This design was run with modified .lib files in place of the original ASAP7 PDK's. Gate delays, capacitances and power were changed (see the excerpt below), so these are not the results of the original ASAP7. The PDK's .lef, .gds and wire RC files are unchanged.

<file path="src/rtl/shoelace_pkg.sv">
// Shared types and constants for the shoelace loop checker.
package shoelace_pkg;

   // Run sequencing: launch a toggle, wait for returns, idle gap, repeat.
   typedef enum logic [1:0] {
      IDLE   = 2'd0,
      LAUNCH = 2'd1,
      WAIT   = 2'd2,
      GAP    = 2'd3
   } state_t;

   // Depth of the synchroniser on each returned signal.
   localparam int SYNC_STAGES = 2;

endpackage

</file>
<file path="src/rtl/shoelace_chan.sv">
// One loop channel: owns the outgoing toggle and the synchroniser on its return.
// Compares the return against the expected level and keeps the channel's
// pending flag, sticky error flags, return count and last latency.
module shoelace_chan
   import shoelace_pkg::*;
#(
   parameter int   CNT_W  = 16,
   parameter int   LAT_W  = 8,
   parameter logic INVERT = 1'b1
) (
   input  logic             clk,
   input  logic             reset,
   input  logic             clear,
   input  logic             launch,
   input  logic             chan_en,
   input  logic             in_wait,
   input  logic             in_check,
   input  logic             timeout,
   input  logic [LAT_W-1:0] lat,
   input  logic             from_ext,
   output logic             to_ext,
   output logic             still_pending,
   output logic             complete,
   output logic             err_timeout,
   output logic             err_glitch,
   output logic [CNT_W-1:0] toggle_cnt,
   output logic [LAT_W-1:0] last_lat
);

   logic [SYNC_STAGES-1:0] sync_r;
   logic                   to_ext_r;
   logic                   en_r;
   logic                   pending_r;
   logic                   err_timeout_r;
   logic                   err_glitch_r;
   logic [CNT_W-1:0]       toggle_cnt_r;
   logic [LAT_W-1:0]       last_lat_r;

   logic                   expected_s;
   logic                   match_s;
   logic                   glitch_s;

   // Compare the synchronised return against the level the chain should settle to.
   always_comb begin
      expected_s    = to_ext_r ^ INVERT;
      match_s       = (sync_r[SYNC_STAGES-1] == expected_s);
      complete      = in_wait & pending_r & match_s;
      still_pending = pending_r & ~match_s;
      glitch_s      = in_check & en_r & ~pending_r & ~match_s;
   end

   // Two-flop synchroniser on the asynchronous return.
   always_ff @(posedge clk or posedge reset) begin
      if (reset) begin
         sync_r <= '0;
      end else begin
         sync_r <= {sync_r[SYNC_STAGES-2:0], from_ext};
      end
   end

   // Outgoing toggle, enable snapshot and outstanding-return flag.
   always_ff @(posedge clk or posedge reset) begin
      if (reset) begin
         to_ext_r  <= 1'b0;
         en_r      <= 1'b0;
         pending_r <= 1'b0;
      end else if (launch) begin
         to_ext_r  <= to_ext_r ^ chan_en;
         en_r      <= chan_en;
         pending_r <= chan_en;
      end else if (complete || timeout) begin
         pending_r <= 1'b0;
      end
   end

   // Sticky errors, return count and latency; cleared when a run is accepted.
   always_ff @(posedge clk or posedge reset) begin
      if (reset) begin
         err_timeout_r <= 1'b0;
         err_glitch_r  <= 1'b0;
         toggle_cnt_r  <= '0;
         last_lat_r    <= '0;
      end else if (clear) begin
         err_timeout_r <= 1'b0;
         err_glitch_r  <= 1'b0;
         toggle_cnt_r  <= '0;
         last_lat_r    <= '0;
      end else begin
         if (complete) begin
            toggle_cnt_r <= toggle_cnt_r + {{(CNT_W-1){1'b0}}, 1'b1};
            last_lat_r   <= lat;
         end
         if (timeout && still_pending) begin
            err_timeout_r <= 1'b1;
         end
         if (glitch_s) begin
            err_glitch_r <= 1'b1;
         end
      end
   end

   assign to_ext      = to_ext_r;
   assign err_timeout = err_timeout_r;
   assign err_glitch  = err_glitch_r;
   assign toggle_cnt  = toggle_cnt_r;
   assign last_lat    = last_lat_r;

endmodule

</file>
<file path="config.mk">
export PLATFORM = asap7
export DESIGN_NAME = shoelace_chan
export DESIGN_NICKNAME = d
export VERILOG_FILES = /design/src/rtl/shoelace_pkg.sv /design/src/rtl/shoelace_chan.sv
export SDC_FILE = /design/constraint.sdc
export NUM_CORES = 1
export LEC_CHECK = 0
export BC_NLDM_LIB_FILES = /design/modified/asap7sc7p5t_AO_RVT_FF_nldm_211120.lib /design/modified/asap7sc7p5t_INVBUF_RVT_FF_nldm_220122.lib /design/modified/asap7sc7p5t_OA_RVT_FF_nldm_211120.lib /design/modified/asap7sc7p5t_SIMPLE_RVT_FF_nldm_211120.lib /design/modified/asap7sc7p5t_SEQ_RVT_FF_nldm_220123.lib
export BUFFER_PORTS_ARGS = -buffer_cell BUFx4_ASAP7_75t_R
export CAP_MARGIN = 20
export CORE_MARGIN = 3
export CORE_UTILIZATION = 54
export CORNER = BC
export CTS_CLUSTER_DIAMETER = 15
export CTS_CLUSTER_SIZE = 24
export DETAILED_ROUTE_END_ITERATION = 16
export GPL_ROUTABILITY_DRIVEN = 0
export PLACE_DENSITY = 0.81
export SLEW_MARGIN = 20
export SYNTH_ARGS = -nofsm -noshare
export SYNTH_HDL_FRONTEND = slang
export SYNTH_SLANG_ARGS = --single-unit
</file>
<file path="constraint.sdc">
# times in ps, capacitances in fF
create_clock -name clk -period 231 [get_ports clk]
set_clock_uncertainty 5 [all_clocks]
set_input_delay 69.3 -clock clk [delete_from_list [all_inputs] [get_ports clk]]
set_output_delay 69.3 -clock clk [all_outputs]
set_load 3 [all_outputs]
</file>
<file path="asap7_excerpts/config.mk">
# From asap7/config.mk (excerpt)
# The design's config.mk overrides what is set with ?=.
export DONT_USE_CELLS          = *x1p*_ASAP7* *xp*_ASAP7*
export DONT_USE_CELLS          += SDF* ICG*
export PLACE_DENSITY ?= 0.60
export MIN_ROUTING_LAYER       ?= M2
export MIN_CLK_ROUTING_LAYER   ?= M4
export MAX_ROUTING_LAYER       ?= M7
</file>
<file path="asap7_excerpts/tech.lef">
# From asap7/lef/asap7_tech_1x_201209.lef (excerpt)
LAYER M1
  TYPE ROUTING ;
  DIRECTION VERTICAL ;
  PITCH 0.036 ;
  WIDTH 0.018 ;
END M1
LAYER M2
  TYPE ROUTING ;
  DIRECTION HORIZONTAL ;
  WIDTH 0.018 ;
  PITCH 0.045 0.036 ;
END M2
LAYER M3
  TYPE ROUTING ;
  DIRECTION VERTICAL ;
  PITCH 0.036 ;
  WIDTH 0.018 ;
END M3
LAYER M4
  TYPE ROUTING ;
  DIRECTION HORIZONTAL ;
  PITCH 0.048 ;
  WIDTH 0.024 ;
END M4
LAYER M5
  TYPE ROUTING ;
  DIRECTION VERTICAL ;
  PITCH 0.048 ;
  WIDTH 0.024 ;
END M5
LAYER M6
  TYPE ROUTING ;
  DIRECTION HORIZONTAL ;
  PITCH 0.064 ;
  WIDTH 0.032 ;
END M6
LAYER M7
  TYPE ROUTING ;
  DIRECTION VERTICAL ;
  PITCH 0.064 ;
  WIDTH 0.032 ;
  TYPE ROUTING ;
  DIRECTION VERTICAL ;
END M7
# From asap7/lef/asap7sc7p5t_28_R_1x_220121a.lef (excerpt)
SITE asap7sc7p5t
  CLASS CORE ;
  SIZE 0.054 BY 0.270 ;
END asap7sc7p5t
</file>
<file path="asap7_excerpts/setRC.tcl">
# From asap7/setRC.tcl (excerpt)
# Resistance in kohm and capacitance in fF, per um of wire. Final timing uses extracted values instead.
set_layer_rc -layer M2 -resistance 4.62311E-02 -capacitance 1.84542E-01
set_layer_rc -layer M3 -resistance 3.63251E-02 -capacitance 1.53955E-01
set_layer_rc -layer M4 -resistance 2.03083E-02 -capacitance 1.89434E-01
set_layer_rc -layer M5 -resistance 1.93005E-02 -capacitance 1.71593E-01
set_layer_rc -layer M6 -resistance 1.18619E-02 -capacitance 1.76146E-01
set_layer_rc -layer M7 -resistance 1.25311E-02 -capacitance 1.47030E-01
set_wire_rc -signal -resistance 3.23151E-02 -capacitance 1.73323E-01
set_wire_rc -clock -resistance 5.13971E-02 -capacitance 1.44549E-01
</file>
<file path="asap7_excerpts/modified/cells.lib">
/* modified .lib (not the original values) */
/* An excerpt, not the whole library; the values are the modified ones that the flow read. Cells:
   for some kinds of gate, the type with the most instances after synthesis (run 1). It also covers
   part of the worst setup path after synthesis (run 1). Delay tables are given for some arcs of
   that path, cut to the rows and columns near its slews and loads. The other tables are samples,
   cut to their first index points. Units and nominal conditions, the same in each file, are given
   once. Everything else is left out. */
/* /design/modified/asap7sc7p5t_AO_RVT_FF_nldm_211120.lib (modified) */
library (asap7sc7p5t_AO_RVT_FF_nldm_211120) {
  delay_model : table_lookup;
  capacitive_load_unit (1,ff);
  leakage_power_unit : "1pW";
  time_unit : "1ps";
  voltage_unit : "1V";
  input_threshold_pct_fall : 50;
  input_threshold_pct_rise : 50;
  nom_voltage : 0.77;
  output_threshold_pct_fall : 50;
  output_threshold_pct_rise : 50;
  slew_lower_threshold_pct_fall : 10;
  slew_lower_threshold_pct_rise : 10;
  slew_upper_threshold_pct_fall : 90;
  slew_upper_threshold_pct_rise : 90;
  lu_table_template (delay_template_7x7_x1) {
    variable_1 : input_net_transition;
    variable_2 : total_output_net_capacitance;
  }
  cell (AO31x2_ASAP7_75t_R) {
    area : 0.23328;
    leakage_power () {
      value : 126.142;
    }
    pin (Y) {
      direction : output;
      function : "(A1 * A2 * A3) + (B)";
      max_capacitance : 92.16;
      timing () {
        related_pin : "A1";
        timing_sense : positive_unate;
        timing_type : combinational;
        cell_rise (delay_template_7x7_x1) {
          index_1 ("5, 10, 20");
          index_2 ("1.44, 2.88, 5.76");
          values ( \
            "15.6718, 18.2756, 22.7469", \
            "17.0966, 19.701, 24.1077", \
            "19.6277, 22.2343, 26.7063" \
          );
        }
      }
    }
    pin (A1) {
      direction : input;
      capacitance : 1.19951;
      rise_capacitance : 1.18363;
      fall_capacitance : 1.19951;
    }
    pin (A2) {
      direction : input;
      capacitance : 1.12294;
      rise_capacitance : 1.12294;
      fall_capacitance : 1.12135;
    }
    pin (A3) {
      direction : input;
      capacitance : 1.11317;
      rise_capacitance : 1.11317;
      fall_capacitance : 1.11165;
    }
    pin (B) {
      direction : input;
      capacitance : 0.966092;
      rise_capacitance : 0.966092;
      fall_capacitance : 0.965431;
    }
  }
}
/* /design/modified/asap7sc7p5t_INVBUF_RVT_FF_nldm_220122.lib (modified) */
library (asap7sc7p5t_INVBUF_RVT_FF_nldm_211120) {
  lu_table_template (delay_template_7x7_x1) {
    variable_1 : input_net_transition;
    variable_2 : total_output_net_capacitance;
  }
  power_lut_template (power_template_7x7_x1) {
    variable_1 : input_transition_time;
    variable_2 : total_output_net_capacitance;
  }
  cell (BUFx2_ASAP7_75t_R) {
    area : 0.0729;
    leakage_power () {
      value : 93.9369;
    }
    pin (Y) {
      direction : output;
      function : "A";
      max_capacitance : 92.16;
    }
    pin (A) {
      direction : input;
      capacitance : 0.432782;
      rise_capacitance : 0.432782;
      fall_capacitance : 0.43253;
    }
  }
  cell (BUFx4f_ASAP7_75t_R) {
    area : 0.11664;
    pin (Y) {
      direction : output;
      function : "A";
      max_capacitance : 184.32;
      timing () {
        related_pin : "A";
        timing_sense : positive_unate;
        timing_type : combinational;
        cell_fall (delay_template_7x7_x1) {
          index_1 ("10, 20, 40");
          index_2 ("11.52, 23.04");
          values ( \
            "23.7399, 31.8298", \
            "27.2565, 35.2991", \
            "32.8513, 41.0635" \
          );
        }
      }
    }
    pin (A) {
      direction : input;
      capacitance : 0.817462;
      rise_capacitance : 0.817462;
      fall_capacitance : 0.817043;
    }
  }
  cell (INVx1_ASAP7_75t_R) {
    area : 0.04374;
    leakage_power () {
      value : 30.6592;
    }
    pin (Y) {
      direction : output;
      function : "!A";
      max_capacitance : 46.08;
      timing () {
        related_pin : "A";
        timing_sense : negative_unate;
        timing_type : combinational;
        cell_fall (delay_template_7x7_x1) {
          index_1 ("5, 10");
          index_2 ("1.44, 2.88");
          values ( \
            "5.93227, 9.0483", \
            "7.38114, 10.5738" \
          );
        }
      }
      internal_power () {
        related_pin : "A";
        rise_power (power_template_7x7_x1) {
          index_1 ("5, 10");
          index_2 ("0.72, 1.44, 2.88");
          values ( \
            "0.165481, 0.17043, 0.174491", \
            "0.15933, 0.162308, 0.165323" \
          );
        }
      }
    }
    pin (A) {
      direction : input;
      capacitance : 0.540136;
      rise_capacitance : 0.540106;
      fall_capacitance : 0.540136;
    }
  }
  cell (INVx8_ASAP7_75t_R) {
    area : 0.1458;
    pin (Y) {
      direction : output;
      function : "!A";
      max_capacitance : 368.64;
      timing () {
        related_pin : "A";
        timing_sense : negative_unate;
        timing_type : combinational;
        cell_rise (delay_template_7x7_x1) {
          index_1 ("20, 40");
          index_2 ("5.76, 11.52");
          values ( \
            "8.06412, 10.8538", \
            "10.628, 14.3123" \
          );
        }
      }
    }
    pin (A) {
      direction : input;
      capacitance : 4.0459;
      rise_capacitance : 4.0459;
      fall_capacitance : 4.04323;
    }
  }
}
/* /design/modified/asap7sc7p5t_OA_RVT_FF_nldm_211120.lib (modified) */
library (asap7sc7p5t_OA_RVT_FF_nldm_211120) {
  lu_table_template (delay_template_7x7_x1) {
    variable_1 : input_net_transition;
    variable_2 : total_output_net_capacitance;
  }
  power_lut_template (power_template_7x7_x1) {
    variable_1 : input_transition_time;
    variable_2 : total_output_net_capacitance;
  }
  cell (OA211x2_ASAP7_75t_R) {
    area : 0.11664;
    leakage_power () {
      value : 159.311;
    }
    pin (Y) {
      direction : output;
      function : "(A1 * B * C) + (A2 * B * C)";
      max_capacitance : 92.16;
      timing () {
        related_pin : "A1";
        timing_sense : positive_unate;
        timing_type : combinational;
        cell_rise (delay_template_7x7_x1) {
          index_1 ("5, 10, 20");
          index_2 ("1.44, 2.88");
          values ( \
            "19.5526, 22.4659", \
            "20.9865, 23.8032", \
            "23.7472, 26.6323" \
          );
        }
      }
      internal_power () {
        related_pin : "C";
        when : "(!A1 * A2 * B)";
        rise_power (power_template_7x7_x1) {
          index_1 ("5, 10");
          index_2 ("1.44, 2.88, 5.76");
          values ( \
            "0.188659, 0.193591, 0.201182", \
            "0.18691, 0.191675, 0.199331" \
          );
        }
      }
    }
    pin (A1) {
      direction : input;
      capacitance : 0.400463;
      rise_capacitance : 0.397113;
      fall_capacitance : 0.400463;
    }
    pin (A2) {
      direction : input;
      capacitance : 0.42211;
      rise_capacitance : 0.42185;
      fall_capacitance : 0.42211;
    }
    pin (B) {
      direction : input;
      capacitance : 0.323393;
      rise_capacitance : 0.323393;
      fall_capacitance : 0.318415;
    }
    pin (C) {
      direction : input;
      capacitance : 0.330973;
      rise_capacitance : 0.330973;
      fall_capacitance : 0.324965;
    }
  }
}
/* /design/modified/asap7sc7p5t_SIMPLE_RVT_FF_nldm_211120.lib (modified) */
library (asap7sc7p5t_SIMPLE_RVT_FF_nldm_250407) {
  lu_table_template (delay_template_7x7) {
    variable_1 : input_net_transition;
    variable_2 : total_output_net_capacitance;
  }
  cell (AND2x2_ASAP7_75t_R) {
    area : 0.08748;
    cell_leakage_power : 91.3895;
    leakage_power () {
      value : 91.3895;
    }
    pin (Y) {
      direction : output;
      function : "(A * B)";
      max_capacitance : 92.16;
      timing () {
        related_pin : "A";
        timing_sense : positive_unate;
        timing_type : combinational;
        cell_rise (delay_template_7x7) {
          index_1 ("5, 10, 20");
          index_2 ("1.44, 2.88, 5.76");
          values ( \
            "17.4452, 20.4323, 25.5851", \
            "18.6096, 21.5939, 26.7399", \
            "20.6877, 23.6878, 28.8491" \
          );
        }
      }
    }
    pin (A) {
      direction : input;
      capacitance : 0.62208;
      rise_capacitance : 0.62208;
      fall_capacitance : 0.60966;
    }
    pin (B) {
      direction : input;
      capacitance : 0.634712;
      rise_capacitance : 0.633753;
      fall_capacitance : 0.634712;
    }
  }
  cell (NAND2x1_ASAP7_75t_R) {
    area : 0.08748;
    cell_leakage_power : 72.2926;
    leakage_power () {
      value : 72.2926;
    }
    pin (Y) {
      direction : output;
      function : "(!A) + (!B)";
      max_capacitance : 46.08;
      timing () {
        related_pin : "A";
        timing_sense : negative_unate;
        timing_type : combinational;
        cell_rise (delay_template_7x7) {
          index_1 ("5, 10");
          index_2 ("0.72, 1.44");
          values ( \
            "9.61613, 12.0989", \
            "11.6485, 14.1462" \
          );
        }
      }
    }
    pin (A) {
      direction : input;
      capacitance : 1.0574;
      rise_capacitance : 1.0574;
      fall_capacitance : 1.0244;
    }
    pin (B) {
      direction : input;
      capacitance : 1.05894;
      rise_capacitance : 1.05736;
      fall_capacitance : 1.05894;
    }
  }
  cell (NOR2x1_ASAP7_75t_R) {
    area : 0.08748;
    cell_leakage_power : 50.0015;
    leakage_power () {
      value : 50.0015;
    }
    pin (Y) {
      direction : output;
      function : "(!A * !B)";
      max_capacitance : 46.08;
      timing () {
        related_pin : "A";
        timing_sense : negative_unate;
        timing_type : combinational;
        cell_rise (delay_template_7x7) {
          index_1 ("5, 10, 20");
          index_2 ("0.72, 1.44");
          values ( \
            "5.83477, 7.45926", \
            "6.88282, 8.55916", \
            "8.23304, 10.2317" \
          );
        }
      }
    }
    pin (A) {
      direction : input;
      capacitance : 1.19838;
      rise_capacitance : 1.15803;
      fall_capacitance : 1.19838;
    }
    pin (B) {
      direction : input;
      capacitance : 1.21461;
      rise_capacitance : 1.21461;
      fall_capacitance : 1.21245;
    }
  }
  cell (OR3x1_ASAP7_75t_R) {
    area : 0.08748;
    pin (Y) {
      direction : output;
      function : "(A) + (B) + (C)";
      max_capacitance : 46.08;
      timing () {
        related_pin : "B";
        timing_sense : positive_unate;
        timing_type : combinational;
        cell_fall (delay_template_7x7) {
          index_1 ("5, 10");
          index_2 ("0.72, 1.44, 2.88");
          values ( \
            "17.6795, 20.0389, 23.9565", \
            "18.6528, 21.006, 24.9188" \
          );
        }
      }
    }
    pin (A) {
      direction : input;
      capacitance : 0.53603;
      rise_capacitance : 0.53603;
      fall_capacitance : 0.535023;
    }
    pin (B) {
      direction : input;
      capacitance : 0.502813;
      rise_capacitance : 0.493197;
      fall_capacitance : 0.502813;
    }
    pin (C) {
      direction : input;
      capacitance : 0.52994;
      rise_capacitance : 0.519194;
      fall_capacitance : 0.52994;
    }
  }
  cell (OR5x1_ASAP7_75t_R) {
    area : 0.11664;
    cell_leakage_power : 50.2165;
    leakage_power () {
      value : 50.2165;
    }
    pin (Y) {
      direction : output;
      function : "(A) + (B) + (C) + (D) + (E)";
      max_capacitance : 46.08;
    }
    pin (A) {
      direction : input;
      capacitance : 0.465219;
      rise_capacitance : 0.465219;
      fall_capacitance : 0.463658;
    }
    pin (B) {
      direction : input;
      capacitance : 0.428432;
      rise_capacitance : 0.419089;
      fall_capacitance : 0.428432;
    }
    pin (C) {
      direction : input;
      capacitance : 0.426789;
      rise_capacitance : 0.416992;
      fall_capacitance : 0.426789;
    }
    pin (D) {
      direction : input;
      capacitance : 0.427122;
      rise_capacitance : 0.416564;
      fall_capacitance : 0.427122;
    }
    pin (E) {
      direction : input;
      capacitance : 0.460552;
      rise_capacitance : 0.449322;
      fall_capacitance : 0.460552;
    }
  }
  cell (TIEHIx1_ASAP7_75t_R) {
    area : 0.04374;
    cell_leakage_power : 0.873494;
    leakage_power () {
      value : 0.873494;
    }
    pin (H) {
      direction : output;
      function : "1";
    }
  }
  cell (XNOR2x2_ASAP7_75t_R) {
    area : 0.16038;
    cell_leakage_power : 135.841;
    leakage_power () {
      value : 135.841;
    }
    pin (Y) {
      direction : output;
      function : "(A * B) + (!A * !B)";
      max_capacitance : 92.16;
      timing () {
        related_pin : "A";
        timing_sense : non_unate;
        timing_type : combinational;
        cell_rise (delay_template_7x7) {
          index_1 ("5, 10");
          index_2 ("1.44, 2.88");
          values ( \
            "17.0029, 18.8622", \
            "17.9504, 19.8141" \
          );
        }
      }
    }
    pin (A) {
      direction : input;
      capacitance : 0.833325;
      rise_capacitance : 0.828389;
      fall_capacitance : 0.833325;
    }
    pin (B) {
      direction : input;
      capacitance : 0.781042;
      rise_capacitance : 0.781042;
      fall_capacitance : 0.707027;
    }
  }
}
/* /design/modified/asap7sc7p5t_SEQ_RVT_FF_nldm_220123.lib (modified) */
library (asap7sc7p5t_SEQ_RVT_FF_nldm_220123) {
  lu_table_template (delay_template_7x7) {
    variable_1 : input_net_transition;
    variable_2 : total_output_net_capacitance;
  }
  power_lut_template (passive_power_template_7x1) {
    variable_1 : input_transition_time;
  }
  cell (DFFASRHQNx1_ASAP7_75t_R) {
    area : 0.37908;
    leakage_power () {
      value : 245.966;
    }
    pin (QN) {
      direction : output;
      function : "IQN";
      max_capacitance : 46.08;
      timing () {
        related_pin : "CLK";
        timing_sense : non_unate;
        timing_type : rising_edge;
        cell_rise (delay_template_7x7) {
          index_1 ("5, 10");
          index_2 ("0.72, 1.44");
          values ( \
            "26.969, 29.5473", \
            "28.0751, 30.6607" \
          );
        }
      }
    }
    pin (CLK) {
      direction : input;
      capacitance : 0.417616;
      rise_capacitance : 0.417616;
      fall_capacitance : 0.417455;
      internal_power () {
        when : "(!D * !RESETN * !SETN * !QN)";
        rise_power (passive_power_template_7x1) {
          index_1 ("5, 10");
          values ( \
            "0.230805, 0.227465" \
          );
        }
      }
    }
    pin (D) {
      direction : input;
      capacitance : 0.517446;
      rise_capacitance : 0.517446;
      fall_capacitance : 0.515024;
    }
    pin (RESETN) {
      direction : input;
      capacitance : 0.666414;
      rise_capacitance : 0.666414;
      fall_capacitance : 0.664251;
    }
    pin (SETN) {
      direction : input;
      capacitance : 0.966502;
      rise_capacitance : 0.964551;
      fall_capacitance : 0.966502;
    }
    ff (IQN,IQNN) {
      clear : "!SETN";
      clocked_on : "CLK";
      next_state : "!D";
      preset : "!RESETN";
    }
  }
}
</file>
The following results are with the modified .lib, not the original.
== Word level (Yosys, flattened, before mapping) ==
Index checks and enable logic that the tools add are counted.

* Register bits after elaboration: 31
* Bits in latches: 0
* RAM bits: 0
* Bits in read-only memories: 0
* Output and inout bits: 29
* Memories kept: 0

* Add/subtract/negate cells: 1
* Multiply operators: 0
* Div/mod/pow operators: 0
* $lt $le $gt $ge: 0
* Equality and inequality tests: 1
* Shift-type cells: 0
* Muxes and demuxes: 10
* Bitwise logic cells: 10
* Reductions and logical operators: 6

{| class="wikitable"
|+ Operator list
! cell !! number
|-
| 2-to-1 mux 16 bit || 2
|-
| adder 16 x 1 -> 16 bit, second input constant || 1
|-
| 2-to-1 mux 8 bit || 2
|-
| nonzero test 2 bit || 4
|-
| AND 1 bit || 6
|-
| 2-to-1 mux 1 bit || 6
|-
| NOT 1 bit || 3
|-
| equality test 1 bit || 1
|-
| logical AND 1 bit || 1
|-
| logical OR 1 bit || 1
|-
| XOR 1 bit || 1
|}

== Longest topological paths before layout ==
Gate-level depths: netlist (run 1).

* Depth after elaboration: 7
* Mapped depth: 6
* Gate-level depth less buffers: 5

== Least setup slack after synthesis (run 1) ==
OpenSTA, ideal clock, no wires.

* Path kind: input -> output
* Start: in in_wait
* End: out complete
* Arrival: 130.9 ps
* Required time: 156.7 ps
* Setup slack: 25.8 ps
* Cell stages on the path: 4
* Buffers on the path: 1
* Path through: INVx1 -> OR3x1 -> BUFx4f -> INVx8

* Cells in the longest elaborated chain, start to end: 2

{| class="wikitable"
|+ Ends and longest elaborated chain
! element !! line !! source
|-
| start, declared || shoelace_chan.sv:16 || <nowiki>input logic in_wait,</nowiki>
|-
| AND 1 bit (2 in a row) || shoelace_chan.sv:47 || <nowiki>complete = in_wait & pending_r & match_s;</nowiki>
|-
| end, declared || shoelace_chan.sv:23 || <nowiki>output logic complete,</nowiki>
|}

No other way between the ends.

== Worst setup path after layout (run 1) ==
Ends and elaborated chain as after synthesis.

== The excerpt's cells in the synthesized netlist (run 1) ==
{| class="wikitable"
|+ Instances and area
! cell !! number !! total area (um^2)
|-
| INVx1 || 36 || 1.575
|-
| DFFASRHQNx1 || 31 || 11.751
|-
| BUFx2 || 13 || 0.948
|-
| NAND2x1 || 10 || 0.875
|-
| OA211x2 || 9 || 1.050
|-
| OR5x1 || 6 || 0.700
|-
| AND2x2 || 6 || 0.525
|-
| OR3x1 || 6 || 0.525
|-
| AO31x2 || 4 || 0.933
|-
| XNOR2x2 || 4 || 0.642
|-
| NOR2x1 || 4 || 0.350
|-
| INVx8 || 1 || 0.146
|-
| BUFx4f || 1 || 0.117
|-
| TIEHIx1 || 1 || 0.044
|-
| types not in the excerpt (19) || 41 || 4.899
|-
| all cells || 173 || 25.078
|}

== Worst setup path after synthesis (run 1), arc by arc ==
OpenSTA, ideal clock, no wires.

* Path kind: input -> output
* Arrival at the input port: 69.3 ps

{| class="wikitable"
|+ Arc by arc
! cell !! arc !! edges !! slew at the input (ps) !! output load (fF) !! arc delay (ps) !! arrival at the output (ps)
|-
| INVx1 || A -> Y || rise -> fall || 0.0 || 1.86 || 5.4 || 74.7
|-
| OR3x1 || B -> Y || fall -> fall || 9.0 || 1.25 || 20.2 || 94.9
|-
| BUFx4f || A -> Y || fall -> fall || 10.4 || 12.94 || 24.9 || 119.7
|-
| INVx8 || A -> Y || fall -> rise || 22.4 || 11.30 || 11.2 || 130.9
|}

* Arrival: 130.9 ps
* Required time: 156.7 ps
* Setup slack: 25.8 ps

The following results are with the modified .lib, not the original.
==> reports/metrics.cfg, run 1 <==
[yosys]
yosys_warnings = 1
synth_area_um2 = 25.1
synth-seq-cells = 31
synth_cell_type_count = 33
synth_compound_area_share_pct = 13.4
syn_inst = 173
synth_top_area_share_pct = 46.9
synth_ff_type = DFFASRHQNx1
synth_comb_area_leader = simple AND/OR/NAND/NOR gates
synthTopCellsByArea = DFFASRHQNx1 47%, INVx1 6.3%, OA211x2 4.2%, BUFx2 3.8%, AO31x2 3.7%
synth_commonest_cells = 36 x INVx1, 31 x DFFASRHQNx1, 13 x BUFx2
synth_most_common_cell = INVx1
synth-xor-area-share_pct = 3.26
synth_top_area_cell = DFFASRHQNx1
synth-simple-area-share_pct = 22.0
avgSynthCellArea_um2 = 0.145
synth_adder_area_share_pct = 0
yosysSeqAreaShare_pct = 46.9
async_reset_ff_share_pct = 100

[layout]
antennaDiodeCount = 0
areaGrowthSynthToFinish_pct = 26.2
fin_nets = 258
drive_gt1_share_pct = 40.2
instances_no_fill = 289

[critical_path]
critPathSlowestCell = OR3x2
startpoint_type = input pin
rr_worst_depth = 4
cp.arrival_ps = 146
crit_fanout = 4
end_kind = primary output
path_class = in2out
slowest_delay_ps = 29
worst_ep_required_time_ps = 157
cp_cell_sequence = BUFx4, INVx1, OR3x2, INVx8, BUFx4f

[global_routing]
grt_max_degree = 32
grt_pass1_vias = 1652
grt_usage_pct = 3.98
grt_pass1_wl_um = 828
grt-ovfl-total = 0

[cts]
clk_latency_ps = 40
clockBufferDepth = 2
cts.sinks = 31
cts_tree = built
root_buffer = BUFx2
ctsHoldBuffers = 0
htree_levels = 2
cts_buffers = 5
path_clk_slew_ps = 21

[placement]
post-place-cells = 280
dp_hpwl_um = 421
port_buffers = 45

[drt]
dr_wl_m4_um = 84
wirelength_m2_um = 148
wl_m3_um = 254
post_drt_wl_per_cell_um = 1.84
drc_errors = 0
first_pass_iters = 3
drtIter0Drc = 74
drtAntennaViolNets = 0
vias_per_cell = 6.03
wirelength_um = 532
vias = 1743

[floorplanning]
die_height_um = 12.8
die_area_um2 = 164
initial_core_util_pct = 57.3
rows = 24
io_pins = 46
core_um2 = 43.7
die_width_um = 12.8

[power]
p_per_area_nw_per_um2 = 10600
pwr-share-seq_pct = 32.5
p_int_mw = 0.209
combPwrFrac_pct = 37.8
p_sw_share_pct = 37.6
power_switching_mw = 0.126
power_leakage_nw = 17.0
clockPowerShare_pct = 29.8
ir_drop_mv = 2.40

[sta]
drv_slew = 0
rsz0062_at_grt = false
relSlewSlack_pct = 77.0
worst_pin_slew_ps = 73.5
period_share_pct = 95.3
finalWorstPathRequiredPeriod_ps = 220
hold_viol = 0
finalSetupViolations = 0
timing.fmax_mhz = 4540
finalSetupTns_ps = 0

[hold_path]
hold_path.class = reg2reg
whs_path_depth = 1

[outcome]
outcome = finished clean

[run]
maxCapViolCount = 0

[placed cells by master (no fill, tap or decap), types with 5 or more instances in the layout]
master / n
OR5x1: 6
BUFx2: 5
OR3x1: 5
AND2x2: 6
OA211x2: 9
AND3x1: 5
TIEHIx1: 31
NAND2x1: 10
BUFx4: 44
INVx1: 36
DFFASRHQNx1: 31
BUFx3: 5
[logic make-up after synthesis]
group,after synthesis
AO/OA/AOI/OAI,25
XOR/XNOR,5
buffers and inverters,57
flip-flops,31
other,1
AND/OR/NAND/NOR,54
[registers in the layout, summed over array words and instances (netlist names)]
signal,cells
toggle_cnt,16
last_lat,8
sync_r,2
en_r,1
err_glitch,1
err_timeout,1
pending_r,1
to_ext,1
[per-stage QoR]
stage                     cell area, um2  setup WS [ps]  util (%)  total power [mW]  hold WS [ps]
after floorplan                     26.4           25.8         -             0.189          17.3
after global placement              30.9           3.18      70.7             0.228          17.6
after detailed placement            30.9           3.06      70.7             0.229          17.8
after CTS                           31.6           2.69      72.1             0.333          18.1
after global routing                31.7           3.37      72.4             0.350          18.5
final                               31.7           10.8      72.4             0.335          17.8
[final timing paths]
check	from	to	slack, ps
hold / removal	sync_r[0]$_DFF_PP0_	sync_r[1]$_DFF_PP0_	18
setup reg to reg	toggle_cnt[3]$_DFFE_PP0P_	toggle_cnt[13]$_DFFE_PP0P_	49
setup / recovery	in_wait	complete	11
hold reg to reg	sync_r[0]$_DFF_PP0_	sync_r[1]$_DFF_PP0_	18
min in group asynchronous	reset	last_lat[1]$_DFFE_PP0P_	59
max in group asynchronous	reset	sync_r[1]$_DFF_PP0_	141
[layer usage]
metal / up-vias / global-route usage [%] / share of wire (%)
M1: 660 / - / -
M2: 926 / 6.75 / 28
M3: 118 / 7.52 / 48
M4: 39 / 3.38 / 16
M5: 0 / 1.99 / 8.1
M6: 0 / 0 / 0
M7: - / 0 / 0
[what timing repair did]
item / in CTS / in global routing
endpoints found under the setup margin: 1 / 1
setup buffers: 1 / 1
pin swaps: 0 / 2
gates resized for setup: 1 / 1
[power by group through the flow]
stage	logic [mW]	registers [mW]	clock network, mW
after floorplan	0.0774	0.111	0
after global placement	0.115	0.112	0
after detailed placement	0.116	0.113	0
after CTS	0.123	0.109	0.101
after global routing	0.133	0.109	0.107
final	0.127	0.109	0.0998
[final cells by class]
class	instances	area (um2)
fill	241	12.1
sequential	31	11.8
multi-input combinational	84	9.70
timing repair buffer	51	5.19
inverter	37	1.72
tap	48	1.40
tie	31	1.36
clock buffer	6	0.481
clock inverter	1	0.0583
[critical path: cells and delay by family]
kind / cells / cell delay [ps]
and+or+nand+nor: 1 / 29
buffers and inverters: 4 / 46
(Power assumes the default switching activity.)
==> inputs of run 2 (changes only) <==
Settings changed: SETUP_SLACK_MARGIN set to 15.0.
The following results are with the modified .lib, not the original.
==> reports/metrics.cfg, run 2 (synthesized netlist as in run 1, its figures left out) <==
[drt]
drtIter0Drc = 89  ; +20%
vias = 1748  ; +0.29%
vias_per_cell = 6.03  ; about the same
drtAntennaViolNets = 0  ; unchanged
post_drt_wl_per_cell_um = 1.85  ; +0.59%
wirelength_um = 537  ; +0.94%
drc_errors = 0  ; unchanged
first_pass_iters = 3  ; unchanged

[sta]
period_share_pct = 93.4  ; -1.9 points
worst_pin_slew_ps = 75.0  ; +1.58 ps
finalSetupTns_ps = 0  ; unchanged
relSlewSlack_pct = 76.6  ; -0.49 points
rsz0062_at_grt = true
drv_slew = 0  ; unchanged
hold-worst-slack_ps = 17.9  ; +0.0368 ps
finalWorstPathRequiredPeriod_ps = 216  ; -4.40 ps
timing.fmax_mhz = 4630  ; +2.0%
finalSetupViolations = 0  ; unchanged
hold_viol = 0  ; unchanged

[layout]
areaGrowthSynthToFinish_pct = 26.7
drive_gt1_share_pct = 40.9  ; +0.66 points
fin_nets = 259  ; +0.39%
fin_util_pct = 72.7  ; +0.30 points
largest_register_ff_count = 16  ; unchanged
instances_no_fill = 290  ; +0.35%
final_cell_mix = 44 x BUFx4, 35 x INVx1, 31 x DFFASRHQNx1, 31 x TIEHIx1, 10 x NAND2x1
final_common_cell = BUFx4
antennaDiodeCount = 0  ; unchanged

[critical_path]
critPathSlowestCell = OR3x2
startpoint_type = input pin
critPathTopFamily = buffers and inverters
reg2reg_slack_ps = 43  ; -6 ps
path_buf_inv = 4  ; unchanged
cp.arrival_ps = 142  ; -4 ps
r2r_end = toggle_cnt[13]$_DFFE_PP0P_
rr_worst_depth = 6  ; +2
slowest_delay_ps = 28  ; about the same
cp_cell_sequence = BUFx4, INVx2, OR3x2, INVx8, BUFx6f
path_class = in2out
r2r-start = to_ext$_DFFE_PP0P_
crit_fanout = 4  ; unchanged
worst_ep_required_time_ps = 157  ; about the same
end_kind = primary output

[global_routing]
grt_pass1_wl_um = 832  ; +0.48%
grt_max_degree = 32  ; unchanged
grt-ovfl-total = 0  ; unchanged
grt_usage_pct = 4.00  ; +0.021 points
grt_pass1_vias = 1655  ; +0.18%

[cts]
clockBufferDepth = 2  ; unchanged
root_buffer = BUFx2
cts.sinks = 31  ; unchanged
cts_tree = built
clk_latency_ps = 40  ; about the same
path_clk_slew_ps = 21  ; about the same
cts_buffers = 5  ; unchanged
htree_levels = 2  ; unchanged

[floorplanning]
die_area_um2 = 164  ; unchanged
core_um2 = 43.7  ; unchanged
die_width_um = 12.8  ; unchanged
die_height_um = 12.8  ; unchanged
rows = 24  ; unchanged
initial_core_util_pct = 57.3  ; unchanged
io_pins = 46  ; unchanged

[hold_path]
hold_path.class = reg2reg
min_to = sync_r[1]$_DFF_PP0_
whs_path_depth = 1  ; unchanged
hp-start = sync_r[0]$_DFF_PP0_

[power]
p_per_area_nw_per_um2 = 10800  ; +1.7%
power_leakage_nw = 17.1  ; +0.89%
p_total_mw = 0.342  ; +2.1%
ir_drop_mv = 2.40  ; -0.11%

[placement]
port_buffers = 45  ; unchanged
dp_hpwl_um = 421  ; unchanged
post-place-cells = 280  ; unchanged

[run]
maxCapViolCount = 0  ; unchanged

[outcome]
outcome = finished clean

## run 2: cell types whose count changed in the layout (fill, tap and decap cells not counted), sizes merged
cell | previous run | this run
BUF | 57 | 58
## run 2: worst max path at each step
stage               endpoint  slack (ps)  cells after the start               start
floorplan           complete          26                      4             in_wait
global placement    complete           3                      5             in_wait
detailed placement  complete           3                      5             in_wait
CTS                 complete          16                      5             in_wait
global route        complete           9                      4  to_ext$_DFFE_PP0P_
finish              complete          15                      5             in_wait
## run 2: cell type report
cell class | count | area (um2)
Tie cell | 31 | 1.36
Tap cell | 48 | 1.40
Inverter | 37 | 1.74
Clock inverter | 1 | 0.0583
Fill cell | 237 | 12.0
Timing Repair Buffer | 52 | 5.31
Clock buffer | 6 | 0.481
Multi-Input combinational cell | 84 | 9.70
Sequential cell | 31 | 11.8
## run 2: per-layer routing
| layer | up-vias | GRT usage (%) | wire length [um] |
|---|---|---|---|
| M1 | 663 | - | - |
| M2 | 934 | 6.75 | 155 |
| M3 | 112 | 7.61 | 261 |
| M4 | 39 | 3.38 | 78 |
| M5 | 0 | 1.99 | 41 |
| M6 | 0 | 0 | 0 |
| M7 | - | 0 | 0 |
## run 2: timing repair
| item | 4_1_cts | 5_1_grt |
|---|---|---|
| hold buffers | 0 | 0 |
| setup buffers | 2 | 1 |
| gates resized for setup | 4 | 0 |
| endpoints found under the setup margin | 2 | 2 |
| pin swaps | 2 | 2 |
## run 2: metrics by stage
step | worst slack, ps | instance area, um2
after global placement | 3.18 | 30.9
after floorplan | 25.8 | 26.4
after global routing | 8.76 | 31.8
after CTS | 15.5 | 31.7
after detailed placement | 3.06 | 30.9
final | 15.2 | 31.8
## run 2: worst reg2reg max path: cells and delay by family, from the launching register on
kind / cells / stage delay, ps
buffers and inverters: 2 / 32
DFF: 1 / 35
and+or+nand+nor: 3 / 96
xor gates and xnor gates: 1 / 17
## run 2: power by group
| group | internal [mW] | leakage [nW] | switching, mW | total [mW] |
|---|---|---|---|---|
| Clock | 0.0424 | 0.359 | 0.0571 | 0.0995 |
| Sequential | 0.0993 | 4.14 | 0.00963 | 0.109 |
| Combinational | 0.0732 | 12.6 | 0.0605 | 0.134 |
